<file path="src/rtl/uart_recv.sv">
// uart_recv: 8N1 UART receiver. It synchronises RXD, samples each bit at its centre and strobes DATA_READY or FRAME_ERROR.
// Optional build macro UART_RECV_MAJORITY_EN: 2-of-3 majority vote around each sample point, decided one clock later.
module uart_recv #(
  parameter int CLKS_PER_BIT = 27
) (
  input  logic       CLK,
  input  logic       RST,
  input  logic       RXD,
  output logic [7:0] DATA,
  output logic       DATA_READY,
  output logic       FRAME_ERROR,
  output logic       IDLE
);
  localparam int CW   = $clog2(CLKS_PER_BIT);
  localparam int HALF = CLKS_PER_BIT / 2;
`ifdef UART_RECV_MAJORITY_EN
  // Voting needs centre+1, so the start decision and everything after it shifts one clock.
  localparam int START_CHK = HALF;
`else
  localparam int START_CHK = HALF - 1;
`endif
  localparam logic [CW-1:0] START_LAST = CW'(START_CHK);
  localparam logic [CW-1:0] BIT_LAST   = CW'(CLKS_PER_BIT - 1);
  localparam logic [CW-1:0] ONE        = CW'(1);

  typedef enum logic [2:0] {S_IDLE, S_START, S_DATA, S_STOP, S_BREAK} state_t;

  state_t        state;
  logic          rxd_m, rxd_s;
  logic [CW-1:0] cnt;
  logic [2:0]    idx;
  logic [7:0]    shreg;
  logic          bit_val;

`ifdef UART_RECV_MAJORITY_EN
  logic rxd_p1, rxd_p2;

  always_ff @(posedge CLK) begin
    if (RST) begin
      rxd_p1 <= 1'b1;
      rxd_p2 <= 1'b1;
    end else begin
      rxd_p1 <= rxd_s;
      rxd_p2 <= rxd_p1;
    end
  end

  assign bit_val = (rxd_s & rxd_p1) | (rxd_s & rxd_p2) | (rxd_p1 & rxd_p2);
`else
  assign bit_val = rxd_s;
`endif

  always_ff @(posedge CLK) begin
    if (RST) begin
      rxd_m       <= 1'b1;
      rxd_s       <= 1'b1;
      state       <= S_IDLE;
      cnt         <= '0;
      idx         <= '0;
      shreg       <= '0;
      DATA        <= '0;
      DATA_READY  <= 1'b0;
      FRAME_ERROR <= 1'b0;
      IDLE        <= 1'b1;
    end else begin
      rxd_m       <= RXD;
      rxd_s       <= rxd_m;
      DATA_READY  <= 1'b0;
      FRAME_ERROR <= 1'b0;
      case (state)
        S_IDLE: begin
          if (!rxd_s) begin
            state <= S_START;
            cnt   <= '0;
            IDLE  <= 1'b0;
          end
        end
        S_START: begin
          if (cnt == START_LAST) begin
            cnt <= '0;
            idx <= '0;
            if (!bit_val) begin
              state <= S_DATA;
            end else begin
              // A start bit that is gone by its centre is a glitch.
              state <= S_IDLE;
              IDLE  <= 1'b1;
            end
          end else begin
            cnt <= cnt + ONE;
          end
        end
        S_DATA: begin
          if (cnt == BIT_LAST) begin
            cnt   <= '0;
            shreg <= {bit_val, shreg[7:1]};
            idx   <= idx + 3'd1;
            if (idx == 3'd7) state <= S_STOP;
          end else begin
            cnt <= cnt + ONE;
          end
        end
        S_STOP: begin
          if (cnt == BIT_LAST) begin
            cnt <= '0;
            if (bit_val) begin
              DATA       <= shreg;
              DATA_READY <= 1'b1;
              state      <= S_IDLE;
              IDLE       <= 1'b1;
            end else begin
              FRAME_ERROR <= 1'b1;
              state       <= S_BREAK;
            end
          end else begin
            cnt <= cnt + ONE;
          end
        end
        S_BREAK: begin
          // Hold off until the line returns high so a held-low break cannot retrigger.
          if (rxd_s) begin
            state <= S_IDLE;
            IDLE  <= 1'b1;
          end
        end
        default: begin
          state <= S_IDLE;
          IDLE  <= 1'b1;
        end
      endcase
    end
  end
endmodule
</file>
<file path="config.mk">
export PLATFORM = asap7
export DESIGN_NAME = uart_recv
export DESIGN_NICKNAME = d
export VERILOG_FILES = /design/src/rtl/uart_recv.sv
export SDC_FILE = /design/constraint.sdc
export NUM_CORES = 1
export LEC_CHECK = 0
export BUFFER_PORTS_ARGS = -buffer_cell BUFx4_ASAP7_75t_R
export CAP_MARGIN = 20
export CORE_ASPECT_RATIO = 1.2
export CORE_MARGIN = 1
export CORE_UTILIZATION = 35
export CORNER = TC
export DETAILED_ROUTE_END_ITERATION = 8
export PLACE_DENSITY_LB_ADDON = 0.3
export SLEW_MARGIN = 20
export SYNTH_ARGS = -nofsm -noshare
export SYNTH_HDL_FRONTEND = slang
export SYNTH_SLANG_ARGS = --single-unit
</file>
<file path="constraint.sdc">
# times in ps, capacitances in fF
create_clock -name CLK -period 400 [get_ports CLK]
set_input_delay 40 -clock CLK [delete_from_list [all_inputs] [get_ports CLK]]
set_output_delay 40 -clock CLK [all_outputs]
set_load 5 [all_outputs]
</file>
==> impl_metrics.tcl, run 1 <==
set metrics [dict create \
    vdd_drop_max_mv 3.04 \
    via_per_inst 5.64 \
    cts.sinks 32 \
    insertion_delay_ps 53 \
    hold_buffers 0 \
    cp_max_fo 17 \
    cts_made_buffers 5 \
    max-cap-violations 0 \
    grt_pass1_vias 1281 \
    ys_seq_area_frac 0.409 \
    cp_data_arrival_time_ps 331 \
    p_per_area_nw_per_um2 10800 \
    grt_use_total 0.0421 \
    gp_congestion 0.484 \
    root_buffer "BUFx2" \
    leakagePower_nw 24.4 \
    cts_resized 0 \
    tightest_slew_ps 133 \
    htreeDepth 2 \
    async_reset_ff_frac 0 \
    pre_cts_ws_ps 109 \
    r2r_setup_slack_ps 108 \
    cts_tree "built" \
    dr.first_iter.drc_count 25 \
    holdPathStages 2 \
    r2r_end "DATA[1]$_SDFFE_PP0P_" \
    synthTopCellsByCount "DFFHQNx1, INVx1, NAND2x1" \
    die_area_um2 102 \
    num_vias 1421 \
    clk_pin_slew_ps 34 \
    hold_end "state[0]$_SDFFE_PP0P_" \
    ant_nets 0 \
    hold_violations 0 \
    drive_above_1_share 0.340 \
    yosysUniqueCellTypes 31 \
    place.port_buffers 13 \
    synth_area_leaders "DFFHQNx1, NAND2x1, OA211x2" \
    synth_top_cell_area_share 0.409 \
    setup_ws_ps 108 \
    drc 0 \
    fp.coreArea_um2 63.5 \
    setup_tns_ps 0 \
    rows 32 \
    worstSetupEndpointType "register" \
    timing.slew.headroom 0.584 \
    gr-total-overflow 0 \
    required_ps 439 \
    r2r_start "cnt[1]$_SDFFE_PP0P_" \
    final_nets 190 \
    hold_path.startpoint "RST" \
    critPathKind "register to register" \
    synth_flop_cell "DFFHQNx1" \
    r2r_cells 4 \
    syn_inst 177 \
    rsz0062_at_grt "false" \
    start_kind "register" \
    die_height_um 10.8 \
    hold_path.class "primary input to register" \
    slew_viol_final 0 \
    routedWlPerCell_um 1.28 \
    ys_seq_elements 32 \
    initial_core_util 0.360 \
    dp_hpwl_um 239 \
    setup-violations-final 0 \
    postCtsSetupRepairBufs 0 \
    syn_area_um2 22.8 \
    drtPass1Iterations 3 \
    area_growth_pct 14.1 \
    post-route-min-period_ps 292 \
    die_width_um 9.37 \
    routed_wl_um 323 \
    cts_buffer_depth 2 \
    fmaxAchievable_ghz 3.43 \
    synth_nets 180 \
    n_fill_cell 318 \
    yosys_warnings 1 \
    grt_max_degree 24 \
    antenna_cells 0 \
    synth.avg_cell_area_um2 0.129 \
    grt_pass1_wl_um 555 \
    io_pins 14 \
    post-route-period-util 0.729 \
    status "finished, final reports clean" \
    whs_ps 9.66 \
    finClkSkew_ps 5.20 \
    post-synth-top-count-cell "DFFHQNx1" \
    synth_top_area_cell "DFFHQNx1" \
]
## worst max path at each step
| stage | start | to | slack, ps | cells after the start |
|---|---|---|---|---|
| detailed placement | cnt[1]$_SDFFE_PP0P_ | DATA[5]$_SDFFE_PP0P_ | 109 | 4 |
| global route | cnt[1]$_SDFFE_PP0P_ | DATA[1]$_SDFFE_PP0P_ | 94 | 4 |
| global placement | cnt[1]$_SDFFE_PP0P_ | DATA[5]$_SDFFE_PP0P_ | 111 | 4 |
| finish | cnt[1]$_SDFFE_PP0P_ | DATA[1]$_SDFFE_PP0P_ | 108 | 4 |
| floorplan | cnt[1]$_SDFFE_PP0P_ | state[2]$_SDFFE_PP0P_ | 136 | 5 |
| CTS | cnt[1]$_SDFFE_PP0P_ | DATA[1]$_SDFFE_PP0P_ | 107 | 4 |
## metrics by stage
stage	utilization	cell area [µm²]	total power, mW	cells
final	0.410	26.0	0.281	252
after global placement	0.393	24.9	0.202	244
after detailed placement	0.393	24.9	0.201	244
after floorplan	-	22.8	0.198	177
after CTS	0.410	26.0	0.283	252
after global routing	0.410	26.0	0.290	252
## cell families (layout without fill, tap and decap cells)
| group | Yosys count | after routing | synth area share |
|---|---|---|---|
| compound gates | 38 | 38 | 0.193 |
| simple gates | 66 | 66 | 0.270 |
| flops | 32 | 32 | 0.409 |
| xor+xnor | 4 | 4 | 0.0281 |
| buf+inv | 37 | 48 | 0.0997 |
## worst max-delay path, cell delays in order, from the launching register on
cell	delay [ps]
DFFHQNx1	77
NOR2x1	16
AND4x2	47
AND4x1	87
OA211x2	48
## placed cells by master, fill, tap and decap left out, types with 3 or more instances in the layout
| master | count |
|---|---|
| AND2x2 | 7 |
| NAND2x1 | 25 |
| NOR2x1 | 8 |
| AND5x1 | 3 |
| OA211x2 | 16 |
| DFFHQNx1 | 32 |
| AND3x1 | 6 |
| OA21x2 | 7 |
| INVx1 | 25 |
| AND4x1 | 3 |
| AO21x1 | 5 |
| BUFx4 | 13 |
| OAI21x1 | 4 |
| BUFx2 | 5 |
| OR3x1 | 4 |
| XNOR2x2 | 4 |
## routing by layer
| layer | GRT usage | vias to the layer above | part of all wire | routed length (µm) |
|---|---|---|---|---|
| M5 | 0.0155 | 0 | 0.028 | 9 |
| M4 | 0.0197 | 12 | 0.065 | 21 |
| M1 | - | 617 | - | - |
| M6 | 0 | 0 | 0 | 0 |
| M7 | 0 | - | 0 | 0 |
| M2 | 0.0921 | 743 | 0.42 | 137 |
| M3 | 0.0793 | 49 | 0.48 | 155 |
## state kept, by name, indices dropped and copies added, names as in the netlist
name / flops
DATA: 8
DATA_READY: 1
FRAME_ERROR: 1
IDLE: 1
bit_val: 1
cnt: 5
idx: 3
rxd_m: 1
shreg: 8
state: 3
## power by group
group	switching [mW]	leakage (nW)	internal (mW)
sequential	0.0117	7.02	0.104
clock	0.0348	1.44	0.0489
combinational	0.0427	16.0	0.0386
total	0.0893	24.4	0.192
## cell type report
class                      instances  area (µm²)  area share
clock buffer                       7        1.01      0.0387
clock inverter                     1      0.0729     0.00280
inverter                          27        1.21      0.0465
multi-input combinational        108        11.2       0.431
sequential                        32        9.33       0.359
tap                               64        1.87      0.0717
timing repair buffer              13        1.33      0.0510
Power figures use the tool's default switching activity.
==> inputs of run 2 (changes only) <==
--- a/config.mk
+++ b/config.mk
@@ -5,6 +5,7 @@
 export SDC_FILE = /design/constraint.sdc
 export NUM_CORES = 1
 export LEC_CHECK = 0
+export ABC_AREA = 1
 export BUFFER_PORTS_ARGS = -buffer_cell BUFx4_ASAP7_75t_R
 export CAP_MARGIN = 20
 export CORE_ASPECT_RATIO = 1.2
==> constraint.sdc (replaced) <==
# times in ps, capacitances in fF
create_clock -name CLK -period 240 [get_ports CLK]
set_input_delay 24 -clock CLK [delete_from_list [all_inputs] [get_ports CLK]]
set_output_delay 24 -clock CLK [all_outputs]
set_load 5 [all_outputs]
==> run 2 against run 1 <==
Critical path depth up 2. Via count up 18%. First-iteration DRC count down 4.0%. Die area up 9.8%. Combinational power up 18%. Clock power up 19%. Sequential share of layout area down 6.1 points. Cell count up 22%. Global-route usage up 0.46 points. Design area up 21%. Power up 30%.
==> impl_metrics.tcl, run 2 <==
set metrics [dict create \
    num_vias 1670 \
    dp_cells 292 \
    hold_end "rxd_m$_SDFF_PP1_" \
    whs_ps 15.5 \
    hold_path.class "primary input to register" \
    wl_m2_um 158 \
    final_nets 242 \
    slew_viol_final 0 \
    ys_seq_area_frac 0.364 \
    placed_area_um2 29.7 \
    clkPwrFrac 0.274 \
    ant_nets 0 \
    p_sw_frac 0.316 \
    status "finished, final reports clean" \
    die_area_um2 112 \
    hold_violations 0 \
    hold_path.startpoint "RXD" \
    r2r_setup_slack_ps 4 \
    routed_wl_um 389 \
    cts_made_buffers 5 \
    grt_max_degree 19 \
    max-cap-violations 0 \
    intPower_uw 249 \
    cts_tree "built" \
    synth_flop_cell "DFFHQNx1" \
    routedWlPerCell_um 1.26 \
    switchingPower_uw 115 \
    start_kind "register" \
    vdd_drop_max_mv 3.55 \
    async_reset_ff_frac 0 \
    holdPathStages 3 \
    top_regs "DATA x8, shreg x8, cnt x5" \
    instances_no_fill 308 \
    syn_area_um2 25.6 \
    area_growth_pct 22.8 \
    ys_seq_elements 32 \
    combPwrFrac 0.263 \
    setup_tns_ps 0 \
    dp_hpwl_um 303 \
    post-route-period-util 0.981 \
    cpPeakStageDelay_ps 76 \
    fp.coreArea_um2 71.4 \
    io_pins 14 \
    required_ps 279 \
    final_cell_mix "DFFHQNx1, INVx1, BUFx3" \
    grt_use_total 0.0466 \
    r2r_cells 6 \
    clk_pin_slew_ps 31 \
    via_per_inst 5.42 \
    crit_slowest_cell "DFFHQNx1" \
    grt_pass1_vias 1564 \
    timing.slew.headroom 0.719 \
    worstSetupEndpointType "register" \
    gp_congestion 0.510 \
    cts_buffer_depth 2 \
    leakagePower_nw 32.0 \
    drtPass1Iterations 2 \
    utilization 0.441 \
    synth.avg_cell_area_um2 0.127 \
    m3_length_um 197 \
    cts.sinks 32 \
    r2r_end "shreg[1]$_SDFFE_PP0P_" \
    root_buffer "BUFx2" \
    cp_data_arrival_time_ps 274 \
    synth_area_leaders "DFFHQNx1, AOI21x1, INVx1" \
    place.port_buffers 13 \
    tightest_slew_ps 90.1 \
    die_height_um 11.4 \
    cp_max_fo 8 \
    r2r_start "state[2]$_SDFFE_PP0P_" \
    fmaxAchievable_ghz 4.25 \
    synth_nets 204 \
    wl_m4_um 23 \
    yosysUniqueCellTypes 26 \
    crit_chain "AND2x4 -> NAND2x2 -> INVx1 -> BUFx3 -> AO21x1 -> AND3x1" \
    rsz0062_at_grt "true" \
    yosys_warnings 1 \
    stdcell_area_um2 31.4 \
    synthTopCellsByCount "DFFHQNx1, INVx1, AOI21x1" \
    insertion_delay_ps 51 \
    drc 0 \
    antenna_cells 0 \
    dr.first_iter.drc_count 24 \
    syn_inst 201 \
    critPathKind "register to register" \
    setup-violations-final 0 \
    p_per_area_nw_per_um2 11600 \
    grt_pass1_wl_um 673 \
    synth_top_area_cell "DFFHQNx1" \
    seqPwrFrac 0.463 \
    htreeDepth 2 \
    synth_top_cell_area_share 0.364 \
    post-route-min-period_ps 236 \
    initial_core_util 0.359 \
    rows 34 \
    die_width_um 9.81 \
    drive_above_1_share 0.363 \
    finClkSkew_ps 4.14 \
    gr-total-overflow 0 \
]
run 2: cell count changes in the layout (fill, tap and decap cells not counted), sizes merged, moves of 9 or more:
cell,delta
AO21,+9
AOI21,+15
BUF,+25
NAND2,-9
NOR2,+9
OA211,-16
run 2: area by class of cell:
class                           count  area (µm²)
Fill cell                         376        39.9
Multi-Input combinational cell    127        14.1
Sequential cell                    32        9.35
Timing Repair Buffer               38        3.67
Tap cell                           68        1.98
Inverter                           35        1.66
Clock buffer                        7       0.642
Clock inverter                      1      0.0729
run 2: power groups by stage:
stage                     Clock, mW  Combinational, mW  Sequential (mW)
after floorplan                   0             0.0689            0.177
after global placement            0             0.0843            0.176
after detailed placement          0             0.0844            0.176
after CTS                     0.101             0.0875            0.169
after global routing          0.106             0.0997            0.169
final                        0.0998             0.0956            0.168
run 2: per-layer routing:
layer  part of all wire  global-route usage
M3                 0.51              0.0952
M5                0.026              0.0191
M6                    0                   0
M4                0.059              0.0140
M2                 0.41              0.0986
M7                    0                   0
run 2: metrics by stage:
step | power, mW | setup slack (ps)
final | 0.364 | 4.50
after global routing | 0.374 | -4.03
after CTS | 0.357 | 0.948
after detailed placement | 0.260 | -0.0828
after global placement | 0.260 | -0.112
after floorplan | 0.246 | 3.47
run 2: cells by family (layout without fill, tap and decap cells):
group | Yosys count | count (layout) | synth area share
AOI/OAI and AO/OA | 53 | 53 | 0.223
xor gates and xnor gates | 4 | 4 | 0.0250
buffers and inverters | 42 | 81 | 0.0933
DFF | 32 | 32 | 0.364
and+or+nand+nor | 70 | 70 | 0.295
run 2: how the worst max path moves through the flow:
stage	cells past startpoint	from	end
final	6	state[2]$_SDFFE_PP0P_	shreg[1]$_SDFFE_PP0P_
after global routing	8	state[2]$_SDFFE_PP0P_	idx[1]$_SDFFE_PP0P_
after CTS	8	state[0]$_SDFFE_PP0P_	idx[2]$_SDFFE_PP0P_
after detailed placement	7	state[2]$_SDFFE_PP0P_	IDLE$_SDFFE_PP1P_
after global placement	7	state[2]$_SDFFE_PP0P_	IDLE$_SDFFE_PP1P_
after floorplan	6	bit_val$_SDFF_PP1_	cnt[2]$_SDFFE_PP0P_
run 2: critical path: cells and delay by family, from the launching register on:
kind                   cells  cell delay [ps]
AO/OA/AOI/OAI              1               21
buffers and inverters      2               56
flip-flops                 1               76
AND/OR/NAND/NOR            3               69
run 2: timing repair:
action / in CTS / in global routing
gates resized for setup: 1 / 6
setup buffers: 2 / 5
hold buffers: 1 / 0
endpoints found under the setup margin: 3 / 21
endpoints found under the hold margin: 1 / 0
pin swaps: 2 / 7
==> inputs of run 3 (changes only) <==
--- a/config.mk
+++ b/config.mk
@@ -10,7 +10,7 @@
 export CAP_MARGIN = 20
 export CORE_ASPECT_RATIO = 1.2
 export CORE_MARGIN = 1
-export CORE_UTILIZATION = 35
+export CORE_UTILIZATION = 23
 export CORNER = TC
 export DETAILED_ROUTE_END_ITERATION = 8
 export PLACE_DENSITY_LB_ADDON = 0.3
==> run 3 against run 2 <==
Flip-flop and latch count unchanged. Cell count up 4.9%. First-iteration DRC count up 17%. Setup slack worse by 0.67 ps. Maximum frequency shrank 0.28%. Register-to-register slack about the same. Non-clock buffer count down 1. Clock skew down 1.3 ps. Sequential share of layout area decreased by 0.70 points. Largest cell class unchanged. Largest power group unchanged. Highest routed layer unchanged.
==> impl_metrics.tcl, run 3 (synthesis results as in run 2) <==
set metrics [dict create \
    die_area_um2 158 \
    setup-violations-final 0 \
    rsz0062_at_grt "true" \
    intPower_uw 297 \
    cp_data_arrival_time_ps 278 \
    slew_viol_final 0 \
    r2r_setup_slack_ps 4 \
    dp_hpwl_um 336 \
    cts_made_buffers 5 \
    hold_path.class "primary input to register" \
    switchingPower_uw 117 \
    required_ps 282 \
    crit_start "cnt[3]$_SDFFE_PP0P_" \
    hold_violations 0 \
    die_height_um 13.6 \
    post-route-period-util 0.984 \
    cts_tree "built" \
    r2r_end "idx[2]$_SDFFE_PP0P_" \
    pre_cts_ws_ps -1.40 \
    drive_above_1_share 0.351 \
    holdPathStages 3 \
    tightest_slew_ps 89.1 \
    seqPwrFrac 0.405 \
    antenna_cells 0 \
    post-route-min-period_ps 236 \
    r2r_start "cnt[3]$_SDFFE_PP0P_" \
    fmaxAchievable_ghz 4.23 \
    p_per_area_nw_per_um2 12900 \
    status "finished, final reports clean" \
    initial_core_util 0.236 \
    p_sw_frac 0.283 \
    area_growth_pct 25.7 \
    dr.first_iter.drc_count 28 \
    timing.slew.headroom 0.721 \
    drtPass1Iterations 2 \
    setup_ws_ps 3.83 \
    start_kind "register" \
    grt_use_total 0.0358 \
    clk_pin_slew_ps 22 \
    clkPwrFrac 0.380 \
    ant_nets 0 \
    htreeDepth 2 \
    cts_buffer_depth 2 \
    fp.coreArea_um2 108 \
    place.port_buffers 13 \
    routed_wl_um 419 \
    rows 42 \
    worstSetupEndpointType "register" \
    drc 0 \
    grt_pass1_vias 1583 \
    max-cap-violations 0 \
    cp_max_fo 4 \
    gp_congestion 0.498 \
    via_per_inst 5.05 \
    vdd_drop_max_mv 4.37 \
    insertion_delay_ps 55 \
    grt_max_degree 15 \
    cts.sinks 32 \
    root_buffer "BUFx4" \
    crit_end "idx[2]$_SDFFE_PP0P_" \
    die_width_um 11.6 \
    critPathKind "register to register" \
    finalPower_uw 415 \
    r2r_cells 7 \
    leakagePower_nw 32.6 \
    top_regs "DATA x8, shreg x8, cnt x5" \
    gr-total-overflow 0 \
    final_cell_mix "DFFHQNx1, INVx1, BUFx3" \
    combPwrFrac 0.215 \
    io_pins 14 \
    routedWlPerCell_um 1.30 \
    finClkSkew_ps 2.84 \
    final_nets 241 \
    grt_pass1_wl_um 723 \
    num_vias 1632 \
]
==> run 3: routing by layer <==
layer | routed length, µm | up-vias | track usage
M1 | - | 715 | -
M2 | 179 | 866 | 0.0766
M3 | 209 | 41 | 0.0734
M4 | 17 | 10 | 0.00938
M5 | 12 | 0 | 0.0146
M6 | 0 | 0 | 0
M7 | 0 | - | 0
==> run 3: through the flow <==
step	instance area [µm²]	hold WS, ps	instances	util	TNS, ps
finish	32.2	10.7	323	0.297	0
global route	32.2	11.6	323	0.297	-16.1
CTS	31.9	10.4	321	0.294	0
detailed placement	30.5	46.9	311	0.282	-2.63
global placement	30.5	47.8	311	0.282	-3.11
floorplan	25.6	34.1	201	-	0
==> run 3: repair_timing <==
| action | 4_1_cts | 5_1_grt |
|---|---|---|
| hold buffers | 2 | 0 |
| setup endpoints to repair | 4 | 11 |
| setup buffers | 0 | 2 |
| pin swaps | 1 | 4 |
| resized for setup | 0 | 2 |
| hold endpoints to repair | 7 | 0 |
==> run 3: area by class of cell <==
type | count | area (µm²)
Sequential cell | 32 | 9.35
Clock buffer | 7 | 1.15
Fill cell | 502 | 76.2
Inverter | 35 | 1.66
Tap cell | 84 | 2.45
Multi-Input combinational cell | 127 | 14.0
Timing Repair Buffer | 37 | 3.57
Clock inverter | 1 | 0.0729
==> run 3: how the worst min path moves through the flow <==
stage | start | slack, ps | end
finish | RST | 11 | idx[1]$_SDFFE_PP0P_
detailed placement | rxd_m$_SDFF_PP1_ | 47 | bit_val$_SDFF_PP1_
global placement | rxd_m$_SDFF_PP1_ | 48 | bit_val$_SDFF_PP1_
CTS | RST | 10 | idx[1]$_SDFFE_PP0P_
global route | RST | 12 | state[2]$_SDFFE_PP0P_
floorplan | RXD | 34 | rxd_m$_SDFF_PP1_
==> run 3: critical path, stage by stage (launching register included) <==
cell and delay [ps]:
DFFHQNx1 67, BUFx3 29, OR2x2 28, OAI21x1 33, NAND2x2 15, NOR2x1 22, NAND2x1 14, AOI21x1 13
==> run 3: power groups by stage <==
stage	Combinational [mW]	Sequential (mW)	Clock, mW
finish	0.0891	0.168	0.157
global route	0.0939	0.168	0.165
CTS	0.0885	0.168	0.160
detailed placement	0.0876	0.175	0
global placement	0.0879	0.175	0
floorplan	0.0689	0.177	0
